File: src/rtl/port_pin_cond.sv
// Pin input conditioning for the GPIO ports: two-stage synchroniser, per-bit
// debounce, per-port maskable pin-change flags and one interrupt request.
module port_pin_cond #(
    parameter int Port_rozm_data = 8,
    parameter int Port_liczba    = 3,
    parameter int DEB_CYKLE      = 16
) (
    input  logic                                  clk,
    input  logic                                  rst,
    input  logic [Port_liczba*Port_rozm_data-1:0] pin_raw,
    input  logic [Port_rozm_data-1:0]             dane,
    input  logic [$clog2(Port_liczba)-1:0]        nr_P,
    input  logic                                  wr_PCMSK,
    input  logic                                  wr_PCIFR,
    output logic [Port_liczba*Port_rozm_data-1:0] pin_clean,
    output logic [Port_rozm_data-1:0]             pcifr_out,
    output logic                                  irq
);

    localparam int N  = Port_liczba * Port_rozm_data;
    localparam int W  = Port_rozm_data;
    localparam int CW = $clog2(DEB_CYKLE + 1);
    localparam int SW = $clog2(Port_liczba);
    localparam logic [CW-1:0] CNT_LAST = CW'(DEB_CYKLE - 1);

    logic [N-1:0]  sync_p0;
    logic [N-1:0]  sync_p1;
    logic [CW-1:0] cnt [N];
    logic [N-1:0]  chg;
    logic [W-1:0]  pcmsk [Port_liczba];
    logic [W-1:0]  pcifr [Port_liczba];
    logic          pend;

    // True when the CPU port select addresses port p; out-of-range selects
    // match no port, so writes to them vanish and reads return zero.
    function automatic logic port_hit(input int p);
        return nr_P == SW'(p);
    endfunction

    // Stage p0/p1: two-flop synchroniser for the asynchronous raw pins
    always_ff @(posedge clk or posedge rst) begin
        if (rst) begin
            sync_p0 <= '0;
            sync_p1 <= '0;
        end else begin
            sync_p0 <= pin_raw;
            sync_p1 <= sync_p0;
        end
    end

    // A change event fires on the last cycle of an unbroken disagreement run
    always_comb begin
        chg = '0;
        for (int i = 0; i < N; i++)
            chg[i] = (sync_p1[i] != pin_clean[i]) && (cnt[i] == CNT_LAST);
    end

    // Debounce: count consecutive disagreeing cycles, any agreement restarts
    always_ff @(posedge clk or posedge rst) begin
        if (rst) begin
            pin_clean <= '0;
            for (int i = 0; i < N; i++) cnt[i] <= '0;
        end else begin
            for (int i = 0; i < N; i++) begin
                if (sync_p1[i] == pin_clean[i]) begin
                    cnt[i] <= '0;
                end else if (chg[i]) begin
                    pin_clean[i] <= sync_p1[i];
                    cnt[i]       <= '0;
                end else begin
                    cnt[i] <= cnt[i] + 1'b1;
                end
            end
        end
    end

    // Mask and flag registers; a set in the same cycle as a clear wins, and a
    // set always sees the mask as it was before any coincident mask write
    always_ff @(posedge clk or posedge rst) begin
        if (rst) begin
            for (int p = 0; p < Port_liczba; p++) begin
                pcmsk[p] <= '0;
                pcifr[p] <= '0;
            end
        end else begin
            for (int p = 0; p < Port_liczba; p++) begin
                if (wr_PCMSK && port_hit(p))
                    pcmsk[p] <= dane;
                pcifr[p] <= (pcifr[p] & ~((wr_PCIFR && port_hit(p)) ? dane : '0))
                          | (chg[p*W +: W] & pcmsk[p]);
            end
        end
    end

    // Any unmasked pending flag on any port requests an interrupt
    always_comb begin
        pend = 1'b0;
        for (int p = 0; p < Port_liczba; p++)
            pend = pend | (|(pcifr[p] & pcmsk[p]));
    end

    // Registered interrupt request
    always_ff @(posedge clk or posedge rst) begin
        if (rst) irq <= 1'b0;
        else     irq <= pend;
    end

    // Combinational flag read for the selected port, no side effects
    always_comb begin
        pcifr_out = '0;
        for (int p = 0; p < Port_liczba; p++)
            if (port_hit(p)) pcifr_out = pcifr[p];
    end

endmodule

File: config.mk
export PLATFORM = ihp-sg13g2
export DESIGN_NAME = port_pin_cond
export DESIGN_NICKNAME = d
export VERILOG_FILES = /design/src/rtl/port_pin_cond.sv
export SDC_FILE = /design/constraint.sdc
export NUM_CORES = 1
export LEC_CHECK = 0
export ABC_AREA = 1
export BUFFER_PORTS_ARGS = -buffer_cell sg13g2_buf_4
export CORE_MARGIN = 35
export CORE_UTILIZATION = 25
export DETAILED_ROUTE_END_ITERATION = 10
export GPL_ROUTABILITY_DRIVEN = 0
export PLACE_DENSITY = 0.52
export SYNTH_ARGS = -nofsm -noshare
export SYNTH_HDL_FRONTEND = slang
export SYNTH_SLANG_ARGS = --single-unit
File: constraint.sdc
create_clock -name clk -period 5.01 [get_ports clk]
set_clock_uncertainty 0.05 [all_clocks]
set_input_delay 0 -clock clk [delete_from_list [all_inputs] [get_ports clk]]
set_output_delay 0 -clock clk [all_outputs]
set_load 0.01 [all_outputs]
==> reports/summary.txt, run 1 <==
Design Area, Final - 21100 um2
GRT Overall Usage - 3.47%
post-CTS setup buffers - 0
Yosys reg bits - 241
area share of the largest cell type after synthesis - 67.4%
top cells by count, synth - dfrbpq_1 (241), nand2_1 (179), nor2_1 (111)
worst min path class - in2reg
DRC violations left - 0
Metal4 wire len - 118 um
Mapped Area - 17500 um2
TritonCTS clock tree - built
Fin. Hold Viols - 0
Clock Pin Slew Worst Setup and Hold Paths - 0.02 ns
Clock Path Buffers - 3
number of buffers created by CTS - 40
per-cell routed wire length - 26.2 um
DR top layer - Metal4
Synth Warn # - 1
vias in the first global route - 6835
Sum Neg Setup Slack - 0 ns
global-route wire length before repair - 45.8 mm
final antenna-violating net count - 0
fillers - 4490
tap cell count - 0
Max Clk Rate - 562 MHz
CP endpoint kind - async pin
cell taking the most area after synthesis - dfrbpq_1
CP max FO - 8
Mapped Cells - 943
diodes inserted - 0
synthesized area per cell - 18.6 um2
count leader, synth - dfrbpq_1
Power Density - 217 nW/um2
pins over their fanout limit - 0
Multi-input gate area - 5010 um2
status - completed
Root Driver - buf_8
Pre-antenna DRT Iters - 4
Crit Path Class - in2async
DP HPWL - 22.9 mm
synthesized net count - 981
Seq/Total Area, Yosys - 67.4%
1st-iter DRT viols - 288
CP required - 5.07 ns
post-synthesis cell type count - 15
Overflow after GRT - 0
RSZ-0062 raised after global routing - false
antenna violations before repair - 0
fin nets - 1174
Crit path top cell by count - buf_1
I/O pins - 71
cells along the critical path - dlygate4sd3_1 > buf_4 > inv_1 > buf_1 > buf_1 > buf_1 > buf_1 > buf_1 > buf_1
period utilization - 35.5%
die width - 335 um
Die Y - 335 um
Layout area overhead - 20.5%
Max Slew Vio Count - 0
clk sinks - 241
vias per std cell - 5.71
slew margin rel. - 88.8%
largest cells by area after synthesis - dfrbpq_1 (67%), nand2_1 (7.4%), nor3_1 (4.9%)
share of cells above drive strength 1 - 11.7%
Critical Path Source Type - input port
Max Cap Violations - 0
DP Area - 18800 um2
fin crit period - 1.78 ns
Std-Cell Rows - 69
CORE AREA - 69000 um2
final setup fails - 0
worst stage delay on the critical path - 0.36 ns
flip-flop and latch area - 11800 um2
Leak - 3120 nW
wl on Metal2 - 16.2 mm
die area - 112000 um2
Metal3 WL - 13.4 mm
wirelength, routed - 29.8 mm
Main synth FF type - dfrbpq_1
slowest CP cell - dlygate4sd3_1
largest net degree at the start of global routing - 9
I/O Buffers - 70
vias - 6487
Starting Density - 25.4%
worst slew pin tran - 0.282 ns
VDD IR max - 5.32 mV
critical path arrival - 1.84 ns
Worst-Skew Late Latency - 0.29 ns
# H-tree levels - 3
-- layout make-up --
cell class / count / share of cell area (%)
multi-input cells: 591 / 23.7
clock inverters: 1 / 0.0258
flip-flops and latches: 241 / 56.0
inverters: 105 / 2.71
clock buffers: 42 / 8.10
repair buffers: 157 / 9.48
-- kinds of logic (layout without fill, tap and decap cells) --
family / after synthesis / in the layout / synth area share, %
buffers and inverters: 111 / 305 / 4.02
AO/OA/AOI/OAI: 77 / 77 / 3.99
flip-flops: 241 / 241 / 67.4
XOR/XNOR: 24 / 24 / 1.99
AND/OR/NAND/NOR: 490 / 490 / 22.6
-- cell usage in the layout, fill, tap and decap left out, drive strengths merged --
| cell | instances |
|---|---|
| o21ai | 73 |
| nand3 | 56 |
| buf | 160 |
| nor3 | 94 |
| xnor2 | 24 |
| nor2b | 31 |
| inv | 106 |
| nand2 | 185 |
| a21oi | 4 |
| dfrbpq | 241 |
| dlygate4sd3 | 39 |
| nor2 | 124 |
-- where the power goes --
group	internal, mW	switching, mW	total (mW)
Sequential	2.71	0.0443	2.76
Clock	1.09	0.555	1.65
Combinational	0.0798	0.0947	0.175
-- through the flow --
stage | worst slack [ns] | hold WS (ns) | std cells | power, mW | utilization [%]
3_3_place_gp | 3.26 | 0.0426 | 1055 | 2.93 | 27.2
3_5_place_dp | 3.21 | 0.0424 | 1055 | 2.93 | 27.2
4_1_cts | 3.17 | 0.00305 | 1137 | 4.61 | 30.6
6_report | 3.23 | 0.0249 | 1137 | 4.58 | 30.6
5_1_grt | 3.05 | 0.0156 | 1137 | 4.71 | 30.6
2_1_floorplan | 0.677 | -0.0178 | 943 | 2.89 | -
-- registers in the layout, indices dropped and copies added, names as in the netlist --
signal and flops:
cnt 120, irq 1, pcifr 24, pcmsk 24, pin_clean 24, sync_p0 24, sync_p1 24
-- repair_timing --
action,4_1_cts,5_1_grt
endpoints found under the setup margin,0,0
hold buffers,39,0
endpoints found under the hold margin,50,0
gates resized for setup,0,0
-- worst paths after layout --
kind / from / end / slack, ns / depth (start not counted)
setup / recovery: rst / sync_p0[21] / 3.23 / 9
setup reg to reg: cnt[55] / pcifr[12] / 4.03 / 4
hold reg to reg: sync_p0[12] / sync_p1[12] / 0.14 / 0
hold / removal: wr_PCIFR / pcifr[5] / 0.02 / 4
max in group clk: nr_P[1] / pcmsk[10] / 3.58 / 8
min in group asynchronous: rst / cnt[115] / 0.38 / 3
-- per-layer routing --
layer	vias up	GRT usage (%)
Metal1	3611	-
Metal2	2845	8.34
Metal3	31	5.78
Metal4	0	0
Metal5	-	0
-- critical path, delay by kind of cell --
| kind | cells | cell delay, ns |
|---|---|---|
| buffers and inverters | 9 | 1.83 |
(Power assumes the default switching activity.)
==> run 2, diff against run 1 <==
Clock period 5.01 ns to 1.7 ns, I/O delays scaled along.
==> reports/summary.txt, run 2 (same netlist as run 1, synthesis figures left out) <==
per-cell routed wire length - 26.3 um (+0.68%)
Max Clk Rate - 765 MHz
Fin. Hold Viols - 0 (unchanged)
DRC violations left - 0 (unchanged)
Top reg by flops - cnt
Psw - 2.06 mW (+200%)
Pre-antenna DRT Iters - 4 (unchanged)
period utilization - 76.9%
fin crit period - 1.31 ns
Sum Neg Setup Slack - 0 ns (unchanged)
vias - 6487 (unchanged)
status - completed
DP HPWL - 23.1 mm (+1.1%)
Switching Fraction - 15.3% (+0.13 points)
Design Area, Final - 21200 um2 (+0.27%)
RSZ-0062 raised after global routing - false
Metal3 WL - 13.6 mm (+1.4%)
VDD IR max - 16.2 mV (+200%)
Layout area overhead - 20.8%
most frequent cells in the layout - dfrbpq_1 (241), nand2_1 (179), nor2_1 (111)
GRT Overall Usage - 3.47% (about the same)
antenna violations before repair - 0 (unchanged)
die width - 335 um (unchanged)
Crit path depth - 7 (-2)
Worst-Skew Late Latency - 0.29 ns (about the same)
I/O pins - 71 (unchanged)
post-CTS sizing - 0 (unchanged)
pins over their fanout limit - 0 (unchanged)
worst slew pin tran - 0.269 ns (-0.0126 ns)
TritonCTS clock tree - built
DP Area - 18800 um2 (+0.47%)
I/O Buffers - 70 (unchanged)
final hold slack - 0.0641 ns (+0.0392 ns)
CP max FO - 3 (-5)
largest net degree at the start of global routing - 9 (unchanged)
final antenna-violating net count - 0 (unchanged)
Worst Hold Path Cells - 5 (+1)
share of power burned in registers - 60.2% (about the same)
Layout Utilization - 30.7% (+0.082 points)
fin nets - 1178 (+0.34%)
number of buffers created by CTS - 40 (unchanged)
Crit path top cell by count - dlygate4sd3_1
Leak - 3120 nW (about the same)
Die Y - 335 um (unchanged)
Overflow after GRT - 0 (unchanged)
Max Cap Violations - 0 (unchanged)
tap cell count - 0 (unchanged)
slowest CP cell - dlygate4sd3_1
CORE AREA - 69000 um2 (unchanged)
family with the most delay on the worst path - buffers and inverters
Pwr Total - 13.5 mW (+190%)
Power Density - 638 nW/um2 (+190%)
1st-iter DRT viols - 235 (-18%)
cell-internal power - 11.4 mW (+190%)
Logic pwr share - 3.8% (about the same)
Placed Cells - 1061 (+0.57%)
Metal4 wire len - 174 um (+47%)
wl on Metal2 - 16.3 mm (+0.40%)
Max Slew Vio Count - 0 (unchanged)
commonest non-fill, non-tap cell in the layout - dfrbpq_1
vias per std cell - 5.69 (-0.35%)
worst slack, placed - 0.705 ns (-2.50 ns)
post-route insts no fill - 1141 (+0.35%)
cells along the critical path - dlygate4sd3_1 > buf_4 > nand2_2 > dlygate4sd3_1 > nand2_1 > o21ai_1 > dlygate4sd3_1
post-CTS setup buffers - 0 (unchanged)
worst stage delay on the critical path - 0.40 ns (+0.04 ns)
path depth of the worst reg2reg path - 4 (unchanged)
# H-tree levels - 3 (unchanged)
share of cells above drive strength 1 - 12.3% (+0.57 points)
wirelength, routed - 30.1 mm (+1.0%)
global-route wire length before repair - 45.6 mm (-0.57%)
power share of the clock group - 36.0% (about the same)
Clock Pin Slew Worst Setup and Hold Paths - 0.03 ns (about the same)
Buf/Inv on CP - 4 (-5)
Critical Path Source Type - input port
vias in the first global route - 6783 (-0.76%)
critical path arrival - 1.43 ns (-0.41 ns)
Std-Cell Rows - 69 (unchanged)
Root Driver - buf_8
CP required - 1.82 ns (-3.25 ns)
slew margin rel. - 89.3% (+0.50 points)
clk sinks - 241 (unchanged)
Crit Path Class - in2reg
Final WS setup - 0.392 ns (-2.84 ns)
die area - 112000 um2 (unchanged)
Starting Density - 25.4% (unchanged)
max reg flops - 120 (unchanged)
Clock Path Buffers - 3 (unchanged)
worst min path class - in2reg
diodes inserted - 0 (unchanged)
CP endpoint kind - flop
final setup fails - 0 (unchanged)
==> run 2: power by group through the flow <==
stage | Clock, mW | Sequential (mW) | Combinational, mW
after global routing | 5.14 | 8.15 | 0.583
after detailed placement | 0 | 8.19 | 0.469
after global placement | 0 | 8.18 | 0.463
final | 4.86 | 8.13 | 0.517
after floorplan | 0 | 8.15 | 0.286
after CTS | 4.94 | 8.13 | 0.528
==> run 2: worst paths after layout <==
kind	slack, ns	from	endpoint
max	0.39	wr_PCMSK	pcmsk[12]
min	0.06	nr_P[1]	pcmsk[14]
max reg2reg	0.74	cnt[101]	pcifr[19]
min reg2reg	0.14	sync_p0[3]	sync_p1[3]
max in group asynchronous	0.64	rst	cnt[81]
min in group asynchronous	0.26	rst	sync_p0[9]
==> run 2: routing by layer <==
| metal | vias up | part of all wire, % | track usage [%] |
|---|---|---|---|
| Metal5 | - | 0 | 0 |
| Metal4 | 0 | 0.58 | 0 |
| Metal3 | 45 | 45 | 5.85 |
| Metal2 | 2821 | 54 | 8.27 |
| Metal1 | 3621 | - | - |
==> run 2: final cells by class <==
class / count / area [um2]
Fill cell: 4456 / 47800
Sequential cell: 241 / 11800
Multi-Input combinational cell: 591 / 5010
Timing Repair Buffer: 161 / 2050
Clock buffer: 42 / 1710
Inverter: 105 / 577
Clock inverter: 1 / 5.44
==> run 2: repair_timing <==
action,4_1_cts,5_1_grt
hold endpoints to repair,53,0
endpoints found under the setup margin,0,0
hold buffers,37,0
==> run 2: tightest hold or removal path: cells and delay by family <==
kind | cells | cell delay (ns)
and+or+nand+nor | 2 | 0.08
AOI/OAI and AO/OA | 1 | 0.07
buffers and inverters | 2 | 0.22
==> run 3, diff against run 2 <==
Clock period 1.7 ns to 1.3 ns, I/O delays scaled along.
==> reports/summary.txt, run 3 (same netlist as run 1, synthesis figures left out) <==
status - completed
Std-Cell Rows - 69 (unchanged)
tap cell count - 0 (unchanged)
vias per std cell - 5.74 (+0.98%)
critical path launch point - wr_PCMSK
CORE AREA - 69000 um2 (unchanged)
final hold slack - 0.00727 ns (-0.0568 ns)
Placed Cells - 1066 (+0.47%)
worst slack, placed - 0.332 ns (-0.373 ns)
Sum Neg Setup Slack - 0 ns (unchanged)
global-route wire length before repair - 46.5 mm (+2.0%)
I/O Buffers - 70 (unchanged)
slew margin rel. - 89.2% (about the same)
Worst-Skew Late Latency - 0.29 ns (about the same)
pins over their fanout limit - 0 (unchanged)
number of buffers created by CTS - 40 (unchanged)
GR peak layer - Metal2
R2R Path Start - cnt[100]
Metal4 usage - 0% (unchanged)
Layout Utilization - 30.7% (+0.058 points)
VDD IR max - 8.13 mV (-50%)
Power Density - 832 nW/um2 (+30%)
die area - 112000 um2 (unchanged)
Crit Path Class - in2reg
worst slew pin tran - 0.270 ns (+0.00118 ns)
Top reg by flops - cnt
Clock Path Buffers - 3 (unchanged)
final antenna-violating net count - 0 (unchanged)
DRC violations left - 0 (unchanged)
vias in the first global route - 7039 (+3.8%)
die width - 335 um (unchanged)
Fin. Hold Viols - 0 (unchanged)
fin nets - 1181 (+0.25%)
slowest CP cell - dlygate4sd3_1
post-route insts no fill - 1144 (+0.26%)
# H-tree levels - 3 (unchanged)
wirelength, routed - 30.1 mm (+0.26%)
Clock Pin Slew Worst Setup and Hold Paths - 0.03 ns (about the same)
max reg flops - 120 (unchanged)
Max Slew Vio Count - 0 (unchanged)
final setup fails - 0 (unchanged)
most frequent cells in the layout - dfrbpq_1 (241), nand2_1 (179), nor2_1 (111)
GR Util Metal2 - 8.35% (+0.086 points)
1st-iter DRT viols - 264 (+12%)
fin crit period - 0.958 ns
path depth of the worst reg2reg path - 4 (unchanged)
r2r setup slk - 0.34 ns (-0.40 ns)
share of cells above drive strength 1 - 12.7% (+0.40 points)
CP max FO - 3 (unchanged)
Pre-antenna DRT Iters - 4 (unchanged)
Starting Density - 25.4% (unchanged)
Die Y - 335 um (unchanged)
GR Util Metal3 - 5.89% (+0.039 points)
commonest non-fill, non-tap cell in the layout - dfrbpq_1
critical path arrival - 1.06 ns (-0.37 ns)
Max Clk Rate - 1040 MHz
I/O pins - 71 (unchanged)
worst stage delay on the critical path - 0.41 ns (about the same)
per-cell routed wire length - 26.3 um (about the same)
worst min path class - in2reg
Crit path top cell by count - dlygate4sd3_1
family with the most delay on the worst path - buffers and inverters
TritonCTS clock tree - built
DP Area - 18900 um2 (+0.39%)
vias - 6568 (+1.2%)
Design Area, Final - 21200 um2 (+0.19%)
worst setup path endpoint - pcmsk[21]
Reg2Reg Capture Point - pcifr[19]
Buf/Inv on CP - 3 (-1)
largest net degree at the start of global routing - 9 (unchanged)
Root Driver - buf_8
cells along the critical path - dlygate4sd3_1 > buf_4 > nand2_2 > dlygate4sd3_1 > o21ai_1
Overflow after GRT - 0 (unchanged)
CP endpoint kind - flop
Critical Path Source Type - input port
CP required - 1.40 ns (-0.42 ns)
DP HPWL - 23.3 mm (+0.67%)
Crit path depth - 5 (-2)
Pwr Total - 17.6 mW (+31%)
GRT Overall Usage - 3.50% (+0.030 points)
antenna violations before repair - 0 (unchanged)
Leak - 3120 nW (about the same)
clk sinks - 241 (unchanged)
period utilization - 73.7%
Layout area overhead - 21.0%
diodes inserted - 0 (unchanged)
RSZ-0062 raised after global routing - false
Final WS setup - 0.342 ns (-0.0505 ns)
Max Cap Violations - 0 (unchanged)
==> run 3: cell count changes in the layout (fill, tap and decap cells not counted), sizes merged <==
| cell | delta |
|---|---|
| buf | +5 |
| dlygate4sd3 | -2 |
==> run 3: power breakdown <==
part           total, mW  internal, mW  switching [mW]
logic              0.681         0.307           0.373
registers           10.6          10.5           0.167
clock network       6.35          4.19            2.15
total               17.6          15.0            2.69
==> run 3: worst min path at each step <==
stage / depth (start not counted) / endpoint / start / slack, ns
3_5_place_dp: 1 / sync_p0[16] / pin_raw[16] / 0.04
2_1_floorplan: 0 / sync_p0[0] / pin_raw[0] / -0.02
6_report: 4 / pcifr[5] / wr_PCIFR / 0.007
4_1_cts: 4 / pcifr[5] / wr_PCIFR / 0.0004
5_1_grt: 4 / pcifr[7] / wr_PCIFR / 0.02
3_3_place_gp: 1 / sync_p0[0] / pin_raw[0] / 0.04
==> run 3: worst min-delay path: stages <==
cell	delay (ns)
buf_4	0.07
nand2_2	0.10
o21ai_1	0.08
o21ai_1	0.04
==> run 3: cell type report <==
cell class	instances	area [um2]
timing repair buffer	164	2080
fill	4458	47800
sequential	241	11800
clock buffer	42	1710
clock inverter	1	5.44
multi-input combinational	591	5010
inverter	105	584
==> run 3: metal layers <==
metal | part of all wire [%] | up-vias | routed length [um]
Metal1 | - | 3637 | -
Metal2 | 54 | 2894 | 16200
Metal3 | 45 | 37 | 13500
Metal4 | 1.4 | 0 | 425
Metal5 | 0 | - | 0
==> run 3: repair_timing <==
action,in CTS,in global routing
hold buffers,35,0
endpoints found under the setup margin,0,0
resized for setup,0,0
setup buffers,0,0
hold endpoints to repair,51,0
